This design was run with modified .lib files in place of the original ASAP7 PDK's. Gate delays, capacitances and power were changed (see the excerpt below), so these are not the results of the original ASAP7. The PDK's .lef, .gds and wire RC files are unchanged.

<file path="src/rtl/bit_permute_pipe_pkg.sv">
// Shared definitions for the bit permutation pipeline.
// Holds the mode encoding used by the pipeline and its permute core, plus
// elaboration-time parameter legality checks.
package bit_permute_pipe_pkg;

  typedef logic [1:0] mode_t;

  localparam mode_t MODE_PASS     = 2'd0;
  localparam mode_t MODE_BITREV   = 2'd1;
  localparam mode_t MODE_BYTESWAP = 2'd2;
  localparam mode_t MODE_FIELDREV = 2'd3;

  // Data width must be a whole number of bytes so byte swap is well defined.
  function automatic bit width_is_valid(int unsigned width);
    return (width >= 8) && ((width % 8) == 0);
  endfunction

  // The length field must be able to encode WIDTH itself.
  function automatic bit lenw_is_valid(int unsigned width, int unsigned lenw);
    return (64'(1) << lenw) > 64'(width);
  endfunction

endpackage

</file>
<file path="src/rtl/bit_permute_pipe_if.sv">
// Handshake bundle for bit_permute_pipe.
// Input side : in_valid/in_ready/in_data/in_mode/in_len (producer -> unit)
// Output side: out_valid/out_ready/out_data (unit -> consumer)
// Status     : busy (any pipeline stage occupied)
// master = the surrounding datapath, slave = the permute pipeline.
interface bit_permute_pipe_if
  import bit_permute_pipe_pkg::*;
#(
  parameter int unsigned WIDTH = 16,
  parameter int unsigned LENW  = 5
);

  logic             in_valid;
  logic             in_ready;
  logic [WIDTH-1:0] in_data;
  mode_t            in_mode;
  logic [LENW-1:0]  in_len;
  logic             out_valid;
  logic             out_ready;
  logic [WIDTH-1:0] out_data;
  logic             busy;

  modport master (
    output in_valid,
    output in_data,
    output in_mode,
    output in_len,
    output out_ready,
    input  in_ready,
    input  out_valid,
    input  out_data,
    input  busy
  );

  modport slave (
    input  in_valid,
    input  in_data,
    input  in_mode,
    input  in_len,
    input  out_ready,
    output in_ready,
    output out_valid,
    output out_data,
    output busy
  );

endinterface

</file>
<file path="src/rtl/bit_permute_pipe_permute_core.sv">
// Combinational permute core.
// Ports:
//   i_data   : operand
//   i_mode   : 0 pass, 1 bit reverse, 2 byte swap, 3 low-field bit reverse
//   i_len    : field length for mode 3 (clamped to WIDTH)
//   o_result : permuted operand
// Purely combinational so it can be reused outside the pipeline.
module bit_permute_pipe_permute_core
  import bit_permute_pipe_pkg::*;
#(
  parameter int unsigned WIDTH = 16,
  parameter int unsigned LENW  = 5
) (
  input  logic [WIDTH-1:0] i_data,
  input  mode_t            i_mode,
  input  logic [LENW-1:0]  i_len,
  output logic [WIDTH-1:0] o_result
);

  localparam int unsigned     NumBytes = WIDTH / 8;
  localparam logic [LENW-1:0] WidthLen = LENW'(WIDTH);

  logic [WIDTH-1:0] w_bitrev;
  logic [WIDTH-1:0] w_byteswap;
  logic [WIDTH-1:0] w_field_mask;
  logic [WIDTH-1:0] w_field;
  logic [LENW-1:0]  w_len_eff;
  logic [LENW-1:0]  w_shamt;

  always_comb begin
    w_bitrev = '0;
    for (int i = 0; i < WIDTH; i++) begin
      w_bitrev[i] = i_data[WIDTH-1-i];
    end
  end

  always_comb begin
    w_byteswap = '0;
    for (int k = 0; k < NumBytes; k++) begin
      w_byteswap[8*k +: 8] = i_data[8*(NumBytes-1-k) +: 8];
    end
  end

  // Field reverse of the low L bits equals the full reversal shifted down by
  // WIDTH-L; the mask keeps the untouched upper bits from the original word.
  // L=0 gives a shift of WIDTH, which empties both the shifted word and mask.
  assign w_len_eff    = (i_len > WidthLen) ? WidthLen : i_len;
  assign w_shamt      = WidthLen - w_len_eff;
  assign w_field_mask = {WIDTH{1'b1}} >> w_shamt;
  assign w_field      = ((w_bitrev >> w_shamt) & w_field_mask) | (i_data & ~w_field_mask);

  always_comb begin
    o_result = i_data;
    unique case (i_mode)
      MODE_PASS:     o_result = i_data;
      MODE_BITREV:   o_result = w_bitrev;
      MODE_BYTESWAP: o_result = w_byteswap;
      MODE_FIELDREV: o_result = w_field;
    endcase
  end

endmodule

</file>
<file path="src/rtl/bit_permute_pipe.sv">
// Two-stage elastic bit permutation pipeline.
// Ports:
//   clk   : rising-edge clock
//   reset : asynchronous active-high reset, discards all in-flight words
//   bus   : slave side of bit_permute_pipe_if (valid/ready in, valid/ready
//           out, busy status)
// S1 captures data/mode/len at accept; S2 holds the permuted result and
// drives out_data/out_valid directly from flops.
module bit_permute_pipe
  import bit_permute_pipe_pkg::*;
#(
  parameter int unsigned WIDTH = 16,
  parameter int unsigned LENW  = 5
) (
  input  logic              clk,
  input  logic              reset,
  bit_permute_pipe_if.slave bus
);

  if (!width_is_valid(WIDTH)) begin : g_bad_width
    $error("bit_permute_pipe: WIDTH must be a multiple of 8 and at least 8");
  end
  if (!lenw_is_valid(WIDTH, LENW)) begin : g_bad_lenw
    $error("bit_permute_pipe: 2**LENW must exceed WIDTH");
  end

  logic             r_s1_valid;
  logic [WIDTH-1:0] r_s1_data;
  mode_t            r_s1_mode;
  logic [LENW-1:0]  r_s1_len;
  logic             r_s2_valid;
  logic [WIDTH-1:0] r_s2_data;

  logic             w_s1_en;
  logic             w_s2_en;
  logic [WIDTH-1:0] w_perm;

  assign w_s2_en = !r_s2_valid || bus.out_ready;
  assign w_s1_en = !r_s1_valid || w_s2_en;

  bit_permute_pipe_permute_core #(
    .WIDTH (WIDTH),
    .LENW  (LENW)
  ) u_core (
    .i_data   (r_s1_data),
    .i_mode   (r_s1_mode),
    .i_len    (r_s1_len),
    .o_result (w_perm)
  );

  always_ff @(posedge clk or posedge reset) begin
    if (reset) begin
      r_s1_valid <= 1'b0;
      r_s1_data  <= '0;
      r_s1_mode  <= MODE_PASS;
      r_s1_len   <= '0;
      r_s2_valid <= 1'b0;
      r_s2_data  <= '0;
    end else begin
      if (w_s2_en) begin
        r_s2_valid <= r_s1_valid;
        // Hold the last result when S2 empties; only valid words load.
        if (r_s1_valid) begin
          r_s2_data <= w_perm;
        end
      end
      if (w_s1_en) begin
        r_s1_valid <= bus.in_valid;
        if (bus.in_valid) begin
          r_s1_data <= bus.in_data;
          r_s1_mode <= bus.in_mode;
          r_s1_len  <= bus.in_len;
        end
      end
    end
  end

  assign bus.in_ready  = w_s1_en;
  assign bus.out_valid = r_s2_valid;
  assign bus.out_data  = r_s2_data;
  assign bus.busy      = r_s1_valid || r_s2_valid;

endmodule
</file>
<file path="src/flat_wrapper.sv">
// flat-port wrapper written by rule: the top's interface ports become plain ports
module bit_permute_pipe_flat import bit_permute_pipe_pkg::*;
#(
  parameter int unsigned WIDTH = 16,
  parameter int unsigned LENW  = 5
)
  (clk, reset, bus_in_valid, bus_in_data, bus_in_mode, bus_in_len, bus_out_ready, bus_in_ready, bus_out_valid, bus_out_data, bus_busy);
  bit_permute_pipe_if #(.WIDTH(WIDTH), .LENW(LENW)) bus_i ();
  input  logic clk;
  input  logic reset;
  input wire logic [$bits(bus_i.in_valid)-1:0] bus_in_valid;
  input wire logic [$bits(bus_i.in_data)-1:0] bus_in_data;
  input wire logic [$bits(bus_i.in_mode)-1:0] bus_in_mode;
  input wire logic [$bits(bus_i.in_len)-1:0] bus_in_len;
  input wire logic [$bits(bus_i.out_ready)-1:0] bus_out_ready;
  output wire logic [$bits(bus_i.in_ready)-1:0] bus_in_ready;
  output wire logic [$bits(bus_i.out_valid)-1:0] bus_out_valid;
  output wire logic [$bits(bus_i.out_data)-1:0] bus_out_data;
  output wire logic [$bits(bus_i.busy)-1:0] bus_busy;
  assign bus_i.in_valid = bus_in_valid;
  assign bus_i.in_data = bus_in_data;
  assign bus_i.in_mode = bus_in_mode;
  assign bus_i.in_len = bus_in_len;
  assign bus_i.out_ready = bus_out_ready;
  assign bus_in_ready = bus_i.in_ready;
  assign bus_out_valid = bus_i.out_valid;
  assign bus_out_data = bus_i.out_data;
  assign bus_busy = bus_i.busy;
  bit_permute_pipe #(.WIDTH(WIDTH), .LENW(LENW)) u_core (.clk(clk), .reset(reset), .bus(bus_i));
endmodule
</file>
<file path="config.mk">
export PLATFORM = asap7
export DESIGN_NAME = bit_permute_pipe_flat
export DESIGN_NICKNAME = d
export VERILOG_FILES = /design/src/rtl/bit_permute_pipe_pkg.sv /design/src/rtl/bit_permute_pipe_if.sv /design/src/rtl/bit_permute_pipe_permute_core.sv /design/src/rtl/bit_permute_pipe.sv /design/src/flat_wrapper.sv
export SDC_FILE = /design/constraint.sdc
export NUM_CORES = 1
export LEC_CHECK = 0
export ABC_AREA = 1
export BUFFER_PORTS_ARGS = -buffer_cell BUFx2_ASAP7_75t_R
export CAP_MARGIN = 20
export CORE_ASPECT_RATIO = 0.9
export CORE_MARGIN = 1
export CORE_UTILIZATION = 35
export CORNER = WC
export CTS_CLUSTER_DIAMETER = 50
export DETAILED_ROUTE_END_ITERATION = 10
export PLACE_DENSITY_LB_ADDON = 0.15
export SYNTH_ARGS = -nofsm -noshare
export SYNTH_HDL_FRONTEND = slang
export SYNTH_SLANG_ARGS = --single-unit
export WC_NLDM_LIB_FILES = /design/modified/asap7sc7p5t_AO_RVT_SS_nldm_211120.lib /design/modified/asap7sc7p5t_INVBUF_RVT_SS_nldm_220122.lib /design/modified/asap7sc7p5t_OA_RVT_SS_nldm_211120.lib /design/modified/asap7sc7p5t_SIMPLE_RVT_SS_nldm_211120.lib /design/modified/asap7sc7p5t_SEQ_RVT_SS_nldm_220123.lib
</file>
<file path="constraint.sdc">
# times in ps, capacitances in fF
create_clock -name clk -period 818 [get_ports clk]
set_input_delay 122.7 -clock clk [delete_from_list [all_inputs] [get_ports clk]]
set_output_delay 122.7 -clock clk [all_outputs]
set_load 10 [all_outputs]
</file>
<file path="asap7_excerpts/config.mk">
# From asap7/config.mk (excerpt)
# A value set with ?= is a default, which the design's own settings replace.
export DONT_USE_CELLS          = *x1p*_ASAP7* *xp*_ASAP7*
export DONT_USE_CELLS          += SDF* ICG*
export IO_PLACER_H             ?= M4
export IO_PLACER_V             ?= M5
export PLACE_DENSITY ?= 0.60
export MIN_ROUTING_LAYER       ?= M2
export MIN_CLK_ROUTING_LAYER   ?= M4
export MAX_ROUTING_LAYER       ?= M7
</file>
<file path="asap7_excerpts/tech.lef">
# From asap7/lef/asap7_tech_1x_201209.lef (excerpt)
LAYER M1
  TYPE ROUTING ;
  DIRECTION VERTICAL ;
  PITCH 0.036 ;
  WIDTH 0.018 ;
END M1
LAYER M2
  TYPE ROUTING ;
  DIRECTION HORIZONTAL ;
  WIDTH 0.018 ;
  PITCH 0.045 0.036 ;
END M2
LAYER M3
  TYPE ROUTING ;
  DIRECTION VERTICAL ;
  PITCH 0.036 ;
  WIDTH 0.018 ;
END M3
LAYER M4
  TYPE ROUTING ;
  DIRECTION HORIZONTAL ;
  PITCH 0.048 ;
  WIDTH 0.024 ;
END M4
LAYER M5
  TYPE ROUTING ;
  DIRECTION VERTICAL ;
  PITCH 0.048 ;
  WIDTH 0.024 ;
END M5
LAYER M6
  TYPE ROUTING ;
  DIRECTION HORIZONTAL ;
  PITCH 0.064 ;
  WIDTH 0.032 ;
END M6
LAYER M7
  TYPE ROUTING ;
  DIRECTION VERTICAL ;
  PITCH 0.064 ;
  WIDTH 0.032 ;
  TYPE ROUTING ;
  DIRECTION VERTICAL ;
END M7
# From asap7/lef/asap7sc7p5t_28_R_1x_220121a.lef (excerpt)
SITE asap7sc7p5t
  CLASS CORE ;
  SIZE 0.054 BY 0.270 ;
END asap7sc7p5t
</file>
<file path="asap7_excerpts/setRC.tcl">
# From asap7/setRC.tcl (excerpt)
# kohm/um and fF/um, for estimates until the routed wires are extracted.
set_layer_rc -layer M2 -resistance 4.62311E-02 -capacitance 1.84542E-01
set_layer_rc -layer M3 -resistance 3.63251E-02 -capacitance 1.53955E-01
set_layer_rc -layer M4 -resistance 2.03083E-02 -capacitance 1.89434E-01
set_layer_rc -layer M5 -resistance 1.93005E-02 -capacitance 1.71593E-01
set_layer_rc -layer M6 -resistance 1.18619E-02 -capacitance 1.76146E-01
set_layer_rc -layer M7 -resistance 1.25311E-02 -capacitance 1.47030E-01
set_wire_rc -signal -resistance 3.23151E-02 -capacitance 1.73323E-01
set_wire_rc -clock -resistance 5.13971E-02 -capacitance 1.44549E-01
</file>
<file path="asap7_excerpts/modified/cells.lib">
/* Modified .lib (not the original ASAP7 values) */
/* Excerpt of the modified library that the flow read. It holds, for a selection of cell families,
   the type with the most total area after synthesis of run 1. Some cells of the worst setup path
   after synthesis of run 1 are included. Some of that path's arcs have their delay table, with only
   the index points near the path's slews and loads. The other tables are samples, cut to their
   first index points. Units and nominal conditions, the same in each file, are given once.
   Everything else is left out. */
/* /design/modified/asap7sc7p5t_AO_RVT_SS_nldm_211120.lib (modified) */
library (asap7sc7p5t_AO_RVT_SS_nldm_211120) {
  delay_model : table_lookup;
  capacitive_load_unit (1,ff);
  leakage_power_unit : "1pW";
  time_unit : "1ps";
  voltage_unit : "1V";
  input_threshold_pct_fall : 50;
  input_threshold_pct_rise : 50;
  nom_voltage : 0.63;
  output_threshold_pct_fall : 50;
  output_threshold_pct_rise : 50;
  slew_lower_threshold_pct_fall : 10;
  slew_lower_threshold_pct_rise : 10;
  slew_upper_threshold_pct_fall : 90;
  slew_upper_threshold_pct_rise : 90;
  lu_table_template (delay_template_7x7_x1) {
    variable_1 : input_net_transition;
    variable_2 : total_output_net_capacitance;
  }
  power_lut_template (power_template_7x7_x1) {
    variable_1 : input_transition_time;
    variable_2 : total_output_net_capacitance;
  }
  cell (AOI21x1_ASAP7_75t_R) {
    area : 0.11664;
    leakage_power () {
      value : 2062;
    }
    pin (Y) {
      direction : output;
      function : "(!A1 * !B) + (!A2 * !B)";
      timing () {
        related_pin : "A1";
        timing_sense : negative_unate;
        timing_type : combinational;
        cell_rise (delay_template_7x7_x1) {
          index_1 ("5, 10");
          index_2 ("0.36, 0.72, 1.44");
          values ( \
            "6.74492, 8.12151, 10.772", \
            "7.4107, 8.79732, 11.4862" \
          );
        }
      }
      internal_power () {
        related_pin : "B";
        when : "(!A1 * !A2)";
        rise_power (power_template_7x7_x1) {
          index_1 ("5, 10");
          index_2 ("0.36, 0.72");
          values ( \
            "0.236769, 0.239669", \
            "0.232689, 0.234226" \
          );
        }
      }
    }
    pin (A1) {
      direction : input;
      capacitance : 0.679437;
    }
    pin (A2) {
      direction : input;
      capacitance : 0.584332;
    }
    pin (B) {
      direction : input;
      capacitance : 0.703791;
    }
  }
}
/* /design/modified/asap7sc7p5t_INVBUF_RVT_SS_nldm_220122.lib (modified) */
library (asap7sc7p5t_INVBUF_RVT_SS_nldm_211120) {
  lu_table_template (delay_template_7x7_x1) {
    variable_1 : input_net_transition;
    variable_2 : total_output_net_capacitance;
  }
  power_lut_template (power_template_7x7_x1) {
    variable_1 : input_transition_time;
    variable_2 : total_output_net_capacitance;
  }
  cell (BUFx2_ASAP7_75t_R) {
    area : 0.0729;
    leakage_power () {
      value : 2281.94;
    }
    pin (Y) {
      direction : output;
      function : "A";
      timing () {
        related_pin : "A";
        timing_sense : positive_unate;
        timing_type : combinational;
        cell_rise (delay_template_7x7_x1) {
          index_1 ("40, 80");
          index_2 ("11.52, 23.04");
          values ( \
            "60.4413, 92.2703", \
            "69.5561, 101.28" \
          );
        }
      }
    }
    pin (A) {
      direction : input;
      capacitance : 0.390005;
    }
  }
  cell (INVx1_ASAP7_75t_R) {
    area : 0.04374;
    leakage_power () {
      value : 841.518;
    }
    pin (Y) {
      direction : output;
      function : "!A";
      timing () {
        related_pin : "A";
        timing_sense : negative_unate;
        timing_type : combinational;
        cell_rise (delay_template_7x7_x1) {
          index_1 ("5, 10, 20");
          index_2 ("0.72, 1.44");
          values ( \
            "5.66354, 8.33528", \
            "6.67213, 9.36231", \
            "8.6697, 11.4164" \
          );
        }
      }
      internal_power () {
        related_pin : "A";
        rise_power (power_template_7x7_x1) {
          index_1 ("5, 10, 20");
          index_2 ("0.72, 1.44, 2.88");
          values ( \
            "0.0958784, 0.0973585, 0.0984107", \
            "0.0931376, 0.0952473, 0.0964876", \
            "0.0899971, 0.0914557, 0.09301" \
          );
        }
      }
    }
    pin (A) {
      direction : input;
      capacitance : 0.410924;
    }
  }
}
/* /design/modified/asap7sc7p5t_OA_RVT_SS_nldm_211120.lib (modified) */
library (asap7sc7p5t_OA_RVT_SS_nldm_211120) {
  lu_table_template (delay_template_7x7_x1) {
    variable_1 : input_net_transition;
    variable_2 : total_output_net_capacitance;
  }
  cell (OA21x2_ASAP7_75t_R) {
    area : 0.10206;
    leakage_power () {
      value : 2171.24;
    }
    pin (Y) {
      direction : output;
      function : "(A1 * B) + (A2 * B)";
      timing () {
        related_pin : "A1";
        timing_sense : positive_unate;
        timing_type : combinational;
        cell_rise (delay_template_7x7_x1) {
          index_1 ("5, 10, 20");
          index_2 ("1.44, 2.88, 5.76");
          values ( \
            "26.5736, 31.6796, 40.5914", \
            "27.921, 33.034, 41.9487", \
            "30.959, 36.0476, 44.9691" \
          );
        }
      }
    }
    pin (A1) {
      direction : input;
      capacitance : 0.425794;
    }
    pin (A2) {
      direction : input;
      capacitance : 0.450627;
    }
    pin (B) {
      direction : input;
      capacitance : 0.441235;
    }
  }
}
/* /design/modified/asap7sc7p5t_SIMPLE_RVT_SS_nldm_211120.lib (modified) */
library (asap7sc7p5t_SIMPLE_RVT_SS_nldm_211120) {
  lu_table_template (delay_template_7x7_x1) {
    variable_1 : input_net_transition;
    variable_2 : total_output_net_capacitance;
  }
  cell (AND3x1_ASAP7_75t_R) {
    area : 0.08748;
    leakage_power () {
      value : 1357.02;
    }
    pin (Y) {
      direction : output;
      function : "(A * B * C)";
      timing () {
        related_pin : "A";
        timing_sense : positive_unate;
        timing_type : combinational;
        cell_rise (delay_template_7x7_x1) {
          index_1 ("5, 10");
          index_2 ("0.72, 1.44");
          values ( \
            "29.4503, 34.8078", \
            "30.562, 35.8879" \
          );
        }
      }
    }
    pin (A) {
      direction : input;
      capacitance : 0.411501;
    }
    pin (B) {
      direction : input;
      capacitance : 0.38335;
    }
    pin (C) {
      direction : input;
      capacitance : 0.382757;
    }
  }
  cell (NAND2x1_ASAP7_75t_R) {
    area : 0.08748;
    leakage_power () {
      value : 887.313;
    }
    pin (Y) {
      direction : output;
      function : "(!A) + (!B)";
      timing () {
        related_pin : "B";
        timing_sense : negative_unate;
        timing_type : combinational;
        cell_rise (delay_template_7x7_x1) {
          index_1 ("20, 40");
          index_2 ("1.44, 2.88");
          values ( \
            "20.5341, 29.3175", \
            "27.0367, 36.0847" \
          );
        }
      }
    }
    pin (A) {
      direction : input;
      capacitance : 0.776915;
    }
    pin (B) {
      direction : input;
      capacitance : 0.776533;
    }
  }
  cell (NOR2x1_ASAP7_75t_R) {
    area : 0.08748;
    leakage_power () {
      value : 1217.28;
    }
    pin (Y) {
      direction : output;
      function : "(!A * !B)";
      timing () {
        related_pin : "B";
        timing_sense : negative_unate;
        timing_type : combinational;
        cell_fall (delay_template_7x7_x1) {
          index_1 ("5, 10");
          index_2 ("1.44, 2.88");
          values ( \
            "12.1124, 18.2469", \
            "13.5664, 19.789" \
          );
        }
      }
    }
    pin (A) {
      direction : input;
      capacitance : 0.723958;
    }
    pin (B) {
      direction : input;
      capacitance : 0.735854;
    }
  }
  cell (OR3x1_ASAP7_75t_R) {
    area : 0.08748;
    leakage_power () {
      value : 709.027;
    }
    pin (Y) {
      direction : output;
      function : "(A) + (B) + (C)";
      timing () {
        related_pin : "A";
        timing_sense : positive_unate;
        timing_type : combinational;
        cell_rise (delay_template_7x7_x1) {
          index_1 ("5, 10, 20");
          index_2 ("0.72, 1.44");
          values ( \
            "16.7482, 20.9911", \
            "18.2665, 22.5303", \
            "21.2945, 25.5356" \
          );
        }
      }
    }
    pin (A) {
      direction : input;
      capacitance : 0.384425;
    }
    pin (B) {
      direction : input;
      capacitance : 0.357632;
    }
    pin (C) {
      direction : input;
      capacitance : 0.357997;
    }
  }
  cell (TIEHIx1_ASAP7_75t_R) {
    area : 0.04374;
    leakage_power () {
      value : 0.812534;
    }
    pin (H) {
      direction : output;
      function : "1";
    }
  }
  cell (XOR2x2_ASAP7_75t_R) {
    area : 0.16038;
    leakage_power () {
      value : 2501.56;
    }
    pin (Y) {
      direction : output;
      function : "(A * !B) + (!A * B)";
      timing () {
        related_pin : "A";
        timing_sense : positive_unate;
        timing_type : combinational;
        when : "!B";
        cell_rise (delay_template_7x7_x1) {
          index_1 ("5, 10, 20");
          index_2 ("1.44, 2.88, 5.76");
          values ( \
            "17.4942, 20.7277, 26.299", \
            "18.2656, 21.4922, 27.0596", \
            "19.5944, 22.8209, 28.3793" \
          );
        }
      }
    }
    pin (A) {
      direction : input;
      capacitance : 0.618496;
    }
    pin (B) {
      direction : input;
      capacitance : 0.657844;
    }
  }
}
/* /design/modified/asap7sc7p5t_SEQ_RVT_SS_nldm_220123.lib (modified) */
library (asap7sc7p5t_SEQ_RVT_SS_nldm_220123) {
  lu_table_template (delay_template_7x7) {
    variable_1 : input_net_transition;
    variable_2 : total_output_net_capacitance;
  }
  power_lut_template (passive_power_template_7x1) {
    variable_1 : input_transition_time;
  }
  cell (DFFASRHQNx1_ASAP7_75t_R) {
    area : 0.37908;
    leakage_power () {
      value : 3123.42;
    }
    pin (QN) {
      direction : output;
      function : "IQN";
      timing () {
        related_pin : "CLK";
        timing_sense : non_unate;
        timing_type : rising_edge;
        cell_rise (delay_template_7x7) {
          index_1 ("5, 10");
          index_2 ("0.72, 1.44");
          values ( \
            "54.296, 60.1502", \
            "55.6222, 61.487" \
          );
        }
      }
    }
    pin (CLK) {
      direction : input;
      capacitance : 0.351525;
      internal_power () {
        when : "(!D * !RESETN * !SETN * !QN)";
        rise_power (passive_power_template_7x1) {
          index_1 ("5, 10, 20");
          values ( \
            "0.246231, 0.244407, 0.241519" \
          );
        }
      }
    }
    pin (D) {
      direction : input;
      capacitance : 0.427527;
    }
    pin (RESETN) {
      direction : input;
      capacitance : 0.57026;
    }
    pin (SETN) {
      direction : input;
      capacitance : 0.831392;
    }
    ff (IQN,IQNN) {
      clear : "!SETN";
      clocked_on : "CLK";
      next_state : "!D";
      preset : "!RESETN";
    }
  }
}
</file>
Results with the modified .lib:
Use of the excerpt's cells after synthesis of run 1
Instances and area: DFFASRHQNx1 (number 41, area of all instances 15.542 um^2); AOI21x1 (number 89, area of all instances 10.381 um^2); INVx1 (number 117, area of all instances 5.118 um^2); NOR2x1 (number 48, area of all instances 4.199 um^2); BUFx2 (number 39, area of all instances 2.843 um^2); AND3x1 (number 28, area of all instances 2.449 um^2); NAND2x1 (number 27, area of all instances 2.362 um^2); OA21x2 (number 18, area of all instances 1.837 um^2); XOR2x2 (number 1, area of all instances 0.160 um^2); OR3x1 (number 1, area of all instances 0.087 um^2); TIEHIx1 (number 1, area of all instances 0.044 um^2); other types (20) (number 99, area of all instances 11.518 um^2); all cells (number 509, area of all instances 56.541 um^2).

Worst setup path after synthesis of run 1, arc by arc
Ideal clock, no wire load.

Path kind: input-to-output. Input arrival: 122.7 ps.

Arcs: NOR2x1 (timing arc B -> Y, transitions rise -> fall, input transition 0.0 ps, fanout 4, load capacitance 2.58 fF, arc delay 15.4 ps); NAND2x1 (timing arc B -> Y, transitions fall -> rise, input transition 32.0 ps, fanout 7, load capacitance 2.79 fF, arc delay 32.8 ps); BUFx2 (timing arc A -> Y, transitions rise -> rise, input transition 46.2 ps, fanout 10, load capacitance 13.69 fF, arc delay 67.9 ps).

Data arrival time: 238.8 ps. Required time: 695.3 ps. Setup slack: 456.5 ps.

Results with the modified .lib:
==> metrics.md, run 1 <==
| Metric | Value |
|---|---|
| Critical Path Fanout Max | `25` |
| Worst slew margin | `23.6%` |
| Crit Path Category | `flop to output port` |
| Post-CTS setup buffer count | `0` |
| Synthesis-to-layout area growth | `8.61%` |
| Worst reg-to-reg setup slack | `352 ps` |
| Placed instance area | `60.6 um2` |
| Max cap viols | `0` |
| Final Setup Violations | `0` |
| Critical path data arrival time | `350 ps` |
| Initial Util | `35.7%` |
| Fin crit period | `473 ps` |
| Vias in the first global route | `roughly 3900` |
| GRT Total Usage | `7.79%` |
| Synth Warn # | `1` |
| Sink Count | `~40` |
| Ys async rst share | `100%` |
| Drt first pass iters | `3` |
| Hold WC Path Type | `flop to flop` |
| CP required | `695 ps` |
| Clock share of power | `roughly an eighth` |
| CTS max path bufs | `2` |
| Share of post-route cells with drive strength above 1 | `16.1%` |
| Pins Over Slew Limit | `0` |
| Clock skew | `4.05 ps` |
| CP Capture Type | `output port` |
| Clock latency on the worst-skew pair | `68 ps` |
| CP max-delay cell | `NAND2x1` |
| WP buf/inv | `1` |
| DR WL M4 | `95 um` |
| Die footprint | `about 220 um2` |
| Startpoint Class | `flop` |
| Peak VDD IR | `883 uV` |
| Internal power | `0.127 mW` |
| Synth unique cells | `31` |
| Finished Cell Area | `61.4 um2` |
| Drt drc | `0` |
| Sequential cell area fraction in the yosys report | `27.5%` |
| Hold buffer count at CTS | `0` |
| Gr ovfl total | `0` |
| Tcrit/Tclk final | `between 50% and 60%` |
| Critical path, cell by cell | `NOR2x1 > NAND2x1 > BUFx2` |
| Comb power frac | `58.7%` |
| Slew @ Worst Pin | `245 ps` |
| Final Routed Wirelength | `1330 um` |
| Post-synth top area share | `27.5%` |
| TritonCTS clock tree | `done` |
| Largest net degree at the start of global routing | `42` |
| Avg Synthesized Cell Area | `0.111 um2` |
| Register bit count reported by yosys | `41` |
| Final hold slack | `about 52 ps` |
| WL/cell | `2.06 um` |
| Fin Setup TNS | `0 ps` |
| Root buffer cell | `BUFx4` |
| First-pass GRT wire length | `about 2100 um` |
| Post-synth top flop | `DFFASRHQNx1` |
| ANT nets after route | `0` |
| Switching pwr | `between 0.1 and 0.15 mW` |
| M2 Wirelength | `607 um` |
| Yosys top cell by area | `DFFASRHQNx1` |
| Detail Placement HPWL | `1090 um` |
| RSZ-0062 raised after global routing | `no` |
| Synthesized cell area | `between 50 and 60 um2` |
| DIE HEIGHT | `14.1 um` |
| Vias | `4221` |
| Final-report hold violation count | `0` |
| Post-Synthesis Cells | `approximately 510` |
| Top Ports | `46` |
| M3 wire length | `612 um` |
| Vias per std cell | `6.53` |
| Cts repair resizes | `0` |
| Sw Ratio | `between 40% and 50%` |
| Lkg Pwr | `522 nW` |
| FP Rows | `44` |
| Core area | `158 um2` |
| Crit-path leading delay family | `simple AND/OR/NAND/NOR gates` |
| Reg power frac | `29.4%` |
| Pwr dens | `3740 nW/um2` |
| Antenna cell count | `0` |
| Max stage delay on crit path | `slightly above 90 ps` |
| Placer Congestion | `0.606` |
| Dominant cells by area after synthesis | `DFFASRHQNx1, AOI21x1, INVx1` |
| Max Fclk | `2120 MHz` |
| Status | `completed` |
| CTS Buf Count | `5` |
| Initial DRC count | `82` |
| Post-layout net count | `584` |
| Die Wd | `between 15 and 20 um` |
| CTS clk-pin slew, worst paths | `33 ps` |
| I/O Buffers | `45` |
| Htree depth | `2` |
## power by group through the flow
stage	Clock (mW)	Sequential [mW]	Combinational, mW
after floorplan	0	0.0651	0.124
after global placement	0	0.0685	0.134
after detailed placement	0	0.0687	0.135
after CTS	0.0279	0.0675	0.135
after global routing	0.0294	0.0682	0.143
final	0.0274	0.0675	0.135
## cells by family after synthesis
family	share of synthesized area, %
buf+inv	16.8
other cells	0.0774
xor+xnor	0.284
simple gates	19.0
flops	27.5
compound gates	36.4
## layer usage
layer  GRT usage, %  part of all wire (%)  vias up
M2             20.0                    46     2342
M6                0                     0        0
M5             1.17                   1.3        0
M3             14.7                    46      193
M4             1.93                   7.1       22
M7                0                     0        -
M1                -                     -     1664
## cell usage after synthesis (2+ instances only)
master       number
NOR2x1           48
OA211x2           3
BUFx6f            2
INVx1           117
NOR3x1            2
INVx2             5
AO21x1           38
BUFx12f           2
BUFx3             3
AND2x2            4
AOI211x1         12
AO22x1            3
AOI22x1          12
AND4x1            5
BUFx2            39
NAND2x1          27
AND3x1           28
AOI21x1          89
DFFASRHQNx1      41
OA21x2           18
## state kept, by name (all words and copies together) (netlist names)
signal and flops:
u_core.bus.out_data 16, u_core.bus.out_valid 1, u_core.r_s1_data 16, u_core.r_s1_len 5, u_core.r_s1_mode 2, u_core.r_s1_valid 1
## per-stage QoR
step / cells / utilization (%) / setup slack, ps / total power [mW]
5_1_grt: 646 / 38.8 / 321 / 0.240
6_report: 646 / 38.8 / 345 / 0.230
2_1_floorplan: 549 / - / 456 / 0.189
4_1_cts: 646 / 38.8 / 341 / 0.231
3_3_place_gp: 637 / 38.1 / 354 / 0.203
3_5_place_dp: 638 / 38.2 / 354 / 0.204
## worst register-to-register path, stage by stage, from the launching register on
cell and delay (ps):
DFFASRHQNx1 130, INVx4 23, NOR2x1 89, AOI21x1 58
BUFx12 57, NOR2x1 15, AO21x1 19, NOR2x1 13
AOI211x1 12, INVx1 8, AOI21x1 8, INVx1 6
AOI21x1 8
## final timing paths
| kind | from | to | cells past startpoint |
|---|---|---|---|
| setup / recovery | u_core.bus.out_valid | bus_in_ready | 3 |
| hold / removal | u_core.bus.out_data[15] | u_core.bus.out_data[15] | 1 |
| setup reg to reg | u_core.r_s1_len[4] | u_core.bus.out_data[7] | 12 |
| hold reg to reg | u_core.bus.out_data[15] | u_core.bus.out_data[15] | 1 |
| max in group asynchronous | reset | u_core.bus.out_data[7] | 3 |
| min in group asynchronous | reset | u_core.r_s1_valid | 3 |
## final cells by class
type,count,area [um2]
Fill cell,865,97.0
Multi-Input combinational cell,297,31.5
Sequential cell,41,15.5
Inverter,124,5.57
Timing Repair Buffer,47,3.66
Tap cell,88,2.57
Tie cell,41,1.79
Clock buffer,5,0.510
Clock inverter,3,0.306
## placed cells by master, fill, tap and decap left out
cell type,Yosys,final
AND3x1,28,28
NAND2x1,27,27
INVx6,0,2
AND2x4,1,1
AO21x1,38,38
AND4x1,5,5
INVx3,1,2
BUFx4,0,5
BUFx2,39,45
AO32x1,1,1
AOI211x1,12,12
BUFx12,0,1
INVx2,5,5
OA21x2,18,18
OR3x1,1,1
OA211x2,3,3
AND2x2,4,4
INVx1,117,117
NOR3x1,2,2
DFFASRHQNx1,41,41
BUFx6f,2,1
OAI21x1,1,1
TIEHIx1,1,41
AOI22x1,12,12
AOI221x1,1,1
AO22x1,3,3
INVx4,1,1
NOR2x1,48,48
NAND2x2,1,1
NAND3x1,1,1
XOR2x2,1,1
AOI21x1,89,89
Power figures use the tool's default switching activity.
==> run 2: changes to the inputs <==
clock period = 470 ps   (was 818 ps; I/O delays follow)
Results with the modified .lib:
==> metrics.md, run 2 (synthesis results as in run 1) <==
| Metric | Value |
|---|---|
| FP Rows | `44 (unchanged)` |
| Final hold slack | `31.0 ps (-20.8 ps)` |
| Die footprint | `216 um2 (unchanged)` |
| CP Capture Type | `output port` |
| Status | `completed` |
| RR Endpoint | `u_core.bus.out_data[0]` |
| Share of post-route cells with drive strength above 1 | `16.7% (+0.60 points)` |
| Final Setup Violations | `0 (unchanged)` |
| DR WL M4 | `102 um (+7.4%)` |
| Initial DRC count | `52 (-37%)` |
| Core area | `158 um2 (unchanged)` |
| Drt drc | `0 (unchanged)` |
| CP required | `400 ps (-296 ps)` |
| Worst reg-to-reg setup slack | `133 ps (-219 ps)` |
| Root buffer cell | `BUFx4` |
| Commonest non-fill, non-tap cells in the layout | `INVx1, AOI21x1, NOR2x1` |
| Peak VDD IR | `1960 uV (+120%)` |
| TritonCTS clock tree | `done` |
| RSZ-0062 raised after global routing | `no` |
| Cts repair resizes | `0 (unchanged)` |
| WL/cell | `2.07 um (+0.28%)` |
| Post-CTS setup buffer count | `0 (unchanged)` |
| Die Wd | `15.4 um (unchanged)` |
| Htree depth | `2 (unchanged)` |
| Hold WC Path Type | `input pin to asynchronous set/reset pin` |
| Hold buffer count at CTS | `0 (unchanged)` |
| Max Fclk | `2570 MHz` |
| Max cap viols | `0 (unchanged)` |
| Gr ovfl total | `0 (unchanged)` |
| Pwr dens | `6720 nW/um2 (+80%)` |
| Post-layout net count | `588 (+0.68%)` |
| Initial Util | `35.7% (unchanged)` |
| Vias in the first global route | `3956 (+1.3%)` |
| GRT Total Usage | `7.71% (-0.085 points)` |
| Antenna cell count | `0 (unchanged)` |
| M3 wire length | `630 um (+2.9%)` |
| Final-report hold violation count | `0 (unchanged)` |
| Placer Congestion | `0.591 (-2.5%)` |
| Startpoint Class | `flop` |
| Fin Setup TNS | `0 ps (unchanged)` |
| CTS max path bufs | `2 (unchanged)` |
| Finished Cell Area | `62.2 um2 (+1.3%)` |
| DIE HEIGHT | `14.1 um (unchanged)` |
| First-pass GRT wire length | `2120 um (-0.24%)` |
| Worst R2R Path Depth | `14 (+2)` |
| Slew @ Worst Pin | `109 ps (-135 ps)` |
| Synthesis-to-layout area growth | `9.98%` |
| Vias | `4245 (+0.57%)` |
| Final Routed Wirelength | `1340 um (+0.90%)` |
| M2 Wirelength | `590 um (-2.8%)` |
| FILL cells | `872 (+0.81%)` |
| Detail Placement HPWL | `1090 um (+0.71%)` |
| Tcrit/Tclk final | `between 80% and 90%` |
| Vias per std cell | `6.53 (about the same)` |
| Largest net degree at the start of global routing | `42 (unchanged)` |
| I/O Buffers | `45 (unchanged)` |
| CTS Buf Count | `5 (unchanged)` |
| Sink Count | `41 (unchanged)` |
| Pins Over Slew Limit | `0 (unchanged)` |
| Critical path data arrival time | `318 ps (-32 ps)` |
| Fin crit period | `389 ps` |
| Worst R2R Start | `u_core.r_s1_len[4]` |
| Critical Path Fanout Max | `17 (-32%)` |
| Total Power | `0.418 mW (+82%)` |
| Clock latency on the worst-skew pair | `69 ps (about the same)` |
| Most common cell after layout, fill and taps aside | `INVx1` |
| Lkg Pwr | `542 nW (+4.0%)` |
| Crit Path Category | `flop to output port` |
| Clock skew | `5.22 ps (+1.17 ps)` |
| Top Ports | `46 (unchanged)` |
| ANT nets after route | `0 (unchanged)` |
| Worst slew margin | `65.8% (+42 points)` |
| Drt first pass iters | `3 (unchanged)` |
| CTS clk-pin slew, worst paths | `31 ps (-2 ps)` |
| Placed instance area | `61.1 um2 (+0.82%)` |
## run 2: routing by layer
| layer | up-vias | global-route usage, % | part of all wire [%] |
|---|---|---|---|
| M7 | - | 0 | 0 |
| M1 | 1672 | - | - |
| M6 | 0 | 0 | 0 |
| M5 | 0 | 1.19 | 1.5 |
| M3 | 193 | 14.9 | 47 |
| M4 | 24 | 2.27 | 7.6 |
| M2 | 2356 | 19.0 | 44 |
## run 2: layout make-up
cell class	instances	area [um2]	area share, %
tie cells	41	1.79	2.88
inverters	124	5.57	8.96
repair buffers	51	4.16	6.68
multi-input cells	297	31.5	50.6
well taps	88	2.57	4.13
flip-flops and latches	41	15.5	25.0
clock buffers	6	0.948	1.52
clock inverters	2	0.146	0.234
## run 2: worst max-delay path by stage
stage	cells after the start	start	slack [ps]	to
2_1_floorplan	6	u_core.bus.out_valid	180	u_core.r_s1_data[0]
3_3_place_gp	14	u_core.r_s1_len[4]	145	u_core.bus.out_data[0]
3_5_place_dp	14	u_core.r_s1_len[4]	139	u_core.bus.out_data[0]
4_1_cts	4	u_core.bus.out_valid	82	bus_in_ready
5_1_grt	4	u_core.bus.out_valid	68	bus_in_ready
6_report	4	u_core.bus.out_valid	81	bus_in_ready
## run 2: through the flow
step	std cells	util (%)	worst slack, ps
floorplan	549	-	180
global placement	642	38.6	145
detailed placement	642	38.6	139
CTS	650	39.2	81.6
global route	650	39.2	67.6
finish	650	39.2	81.4
## run 2: where the power goes
part           switching [mW]  leakage, nW  internal (mW)
registers              0.0120         76.9          0.104
clock network          0.0246         24.5         0.0402
logic                   0.140          441         0.0964
total                   0.177          542          0.241
## run 2: worst max-delay path, cell delays in order (launching register included)
cell         delay [ps]
DFFASRHQNx1          72
NOR2x1               31
NAND2x1              51
BUFx6f               42
BUFx2                52
==> run 3: changes to the inputs <==
clock period = 340 ps   (was 470 ps; I/O delays follow)
Results with the modified .lib:
==> metrics.md, run 3 (synthesis results as in run 1) <==
| Metric | Value |
|---|---|
| Setup ws final | `22.9 ps (-58.5 ps)` |
| Post-layout net count | `591 (+0.51%)` |
| Fin crit period | `317 ps` |
| Gr ovfl total | `0 (unchanged)` |
| FILL cells | `865 (-0.80%)` |
| Fin Setup TNS | `0 ps (unchanged)` |
| Initial DRC count | `90 (+73%)` |
| Hold buffer count at CTS | `0 (unchanged)` |
| TritonCTS clock tree | `done` |
| Largest net degree at the start of global routing | `29 (-31%)` |
| M3 wire length | `649 um (+3.0%)` |
| Critical path, cell by cell | `NOR2x1 > XOR2x2 > INVx2 > NOR2x1 > OA21x2 > INVx1 > AOI21x1 > INVx1 > AOI21x1 > INVx1` |
| Pins Over Slew Limit | `0 (unchanged)` |
| Max stage delay on crit path | `90 ps (+19 ps)` |
| Worst R2R Start | `u_core.r_s1_len[2]` |
| M2 Wirelength | `621 um (+5.3%)` |
| DIE HEIGHT | `14.1 um (unchanged)` |
| Final Setup Violations | `0 (unchanged)` |
| RSZ-0062 raised after global routing | `no` |
| Hold wc startpoint | `bus_out_ready` |
| Final Routed Wirelength | `1380 um (+2.8%)` |
| Hold WC Path Type | `input pin to flop` |
| CP required | `389 ps (-11 ps)` |
| Crit-path most repeated cell | `INVx1` |
| Lkg Pwr | `557 nW (+2.6%)` |
| Vias | `4289 (+1.0%)` |
| Drt first pass iters | `4 (+1)` |
| Antenna cell count | `0 (unchanged)` |
| Total Power | `0.586 mW (+40%)` |
| Detail Placement HPWL | `1140 um (+4.0%)` |
| WL/cell | `2.12 um (+2.4%)` |
| Initial Util | `35.7% (unchanged)` |
| Hold EP | `u_core.bus.out_valid` |
| GRT Total Usage | `7.96% (+0.25 points)` |
| ANT nets after route | `0 (unchanged)` |
| Final Util | `39.6% (+0.40 points)` |
| Crit Path Category | `flop to flop` |
| CP Capture Type | `flop` |
| CTS max path bufs | `2 (unchanged)` |
| FP Rows | `44 (unchanged)` |
| Core area | `158 um2 (unchanged)` |
| Clock skew | `4.29 ps (-0.930 ps)` |
| Post-CTS setup buffer count | `0 (unchanged)` |
| Worst slew margin | `58.2% (-7.6 points)` |
| Tcrit/Tclk final | `~93%` |
| DR WL M4 | `81 um (-21%)` |
| CTS Buf Count | `5 (unchanged)` |
| Slew @ Worst Pin | `134 ps (+24.3 ps)` |
| I/O Buffers | `45 (unchanged)` |
| Root buffer cell | `BUFx4` |
| Die footprint | `216 um2 (unchanged)` |
| Synthesis-to-layout area growth | `11.1%` |
| Final hold slack | `14.2 ps (-16.7 ps)` |
| Top Ports | `46 (unchanged)` |
| Max cap viols | `0 (unchanged)` |
| CP max-delay cell | `DFFASRHQNx1` |
| Htree depth | `2 (unchanged)` |
| Max Fclk | `3150 MHz` |
| Most common cell after layout, fill and taps aside | `INVx1` |
| Status | `completed` |
| Vias per std cell | `6.57 (+0.57%)` |
| Final-report hold violation count | `0 (unchanged)` |
| Die Wd | `15.4 um (unchanged)` |
| CTS clk-pin slew, worst paths | `31 ps (about the same)` |
| Critical Path Fanout Max | `18 (+1)` |
| Peak VDD IR | `3410 uV (+74%)` |
| Commonest non-fill, non-tap cells in the layout | `INVx1, AOI21x1, NOR2x1` |
| First-pass GRT wire length | `2150 um (+1.3%)` |
| Worst R2R Path Depth | `10 (-4)` |
| Drt drc | `0 (unchanged)` |
| Pwr dens | `9320 nW/um2 (+39%)` |
| Vias in the first global route | `3929 (-0.68%)` |
| Sink Count | `41 (unchanged)` |
| Clock latency on the worst-skew pair | `68 ps (about the same)` |
| Setup slack at placement | `17.8 ps (-121 ps)` |
| Worst reg-to-reg setup slack | `23 ps (-110 ps)` |
| Critical path data arrival time | `366 ps (+48 ps)` |
| Startpoint Class | `flop` |
| Placer Congestion | `0.593 (+0.30%)` |
| RR Endpoint | `u_core.bus.out_data[10]` |
| Cells on Worst Hold Path | `4` |
| Share of post-route cells with drive strength above 1 | `17.5% (+0.80 points)` |
## run 3: changes by cell type in the layout (fill, tap and decap cells not counted), sizes merged
| cell | before | now |
|---|---|---|
| BUF | 57 | 60 |
## run 3: power by group
group / switching (mW) / internal, mW
clock: 0.0357 / 0.0566
combinational: 0.197 / 0.136
sequential: 0.0160 / 0.144
total: 0.249 / 0.336
## run 3: final cells by class
class / count / area (um2) / area share (%)
flip-flops and latches: 41 / 15.5 / 24.7
repair buffers: 54 / 4.61 / 7.34
tie cells: 41 / 1.79 / 2.86
well taps: 88 / 2.57 / 4.09
inverters: 124 / 5.57 / 8.87
clock buffers: 6 / 0.948 / 1.51
multi-input cells: 297 / 31.6 / 50.3
clock inverters: 2 / 0.204 / 0.325
## run 3: worst max path at each step
stage | from | end | slack, ps | cells after the start
after global routing | u_core.r_s1_len[2] | u_core.bus.out_data[10] | 7 | 10
after global placement | u_core.r_s1_len[4] | u_core.bus.out_data[2] | 23 | 12
after detailed placement | u_core.r_s1_len[4] | u_core.bus.out_data[2] | 18 | 12
after floorplan | u_core.bus.out_valid | u_core.r_s1_data[0] | 50 | 6
after CTS | u_core.r_s1_len[4] | u_core.bus.out_data[2] | 17 | 12
final | u_core.r_s1_len[2] | u_core.bus.out_data[10] | 23 | 10
## run 3: metrics by stage
stage | instance area (um2) | instances
final | 62.8 | 653
after detailed placement | 61.5 | 645
after CTS | 62.8 | 653
after global placement | 61.5 | 645
after global routing | 62.8 | 653
after floorplan | 58.3 | 549
## run 3: layer usage
metal  vias to the layer above  track usage [%]  share of wire (%)
M7                           -                0                  0
M6                           0                0                  0
M5                           0             1.63                2.2
M4                          28             2.04                5.9
M3                         184             15.2                 47
M2                        2399             19.8                 45
M1                        1678                -                  -
## run 3: worst max-delay path, delay by kind of cell (launching register included)
family                    cells  cell delay, ps
DFF                           1              90
buffers and inverters         4              53
and+or+nand+nor               2              65
AOI/OAI and AO/OA             3              47
xor gates and xnor gates      1              39
## run 3: timing repair
item | CTS | global route
gates cloned | 0 | 0
gates resized for setup | 2 | 1
setup endpoints to repair | 1 | 1
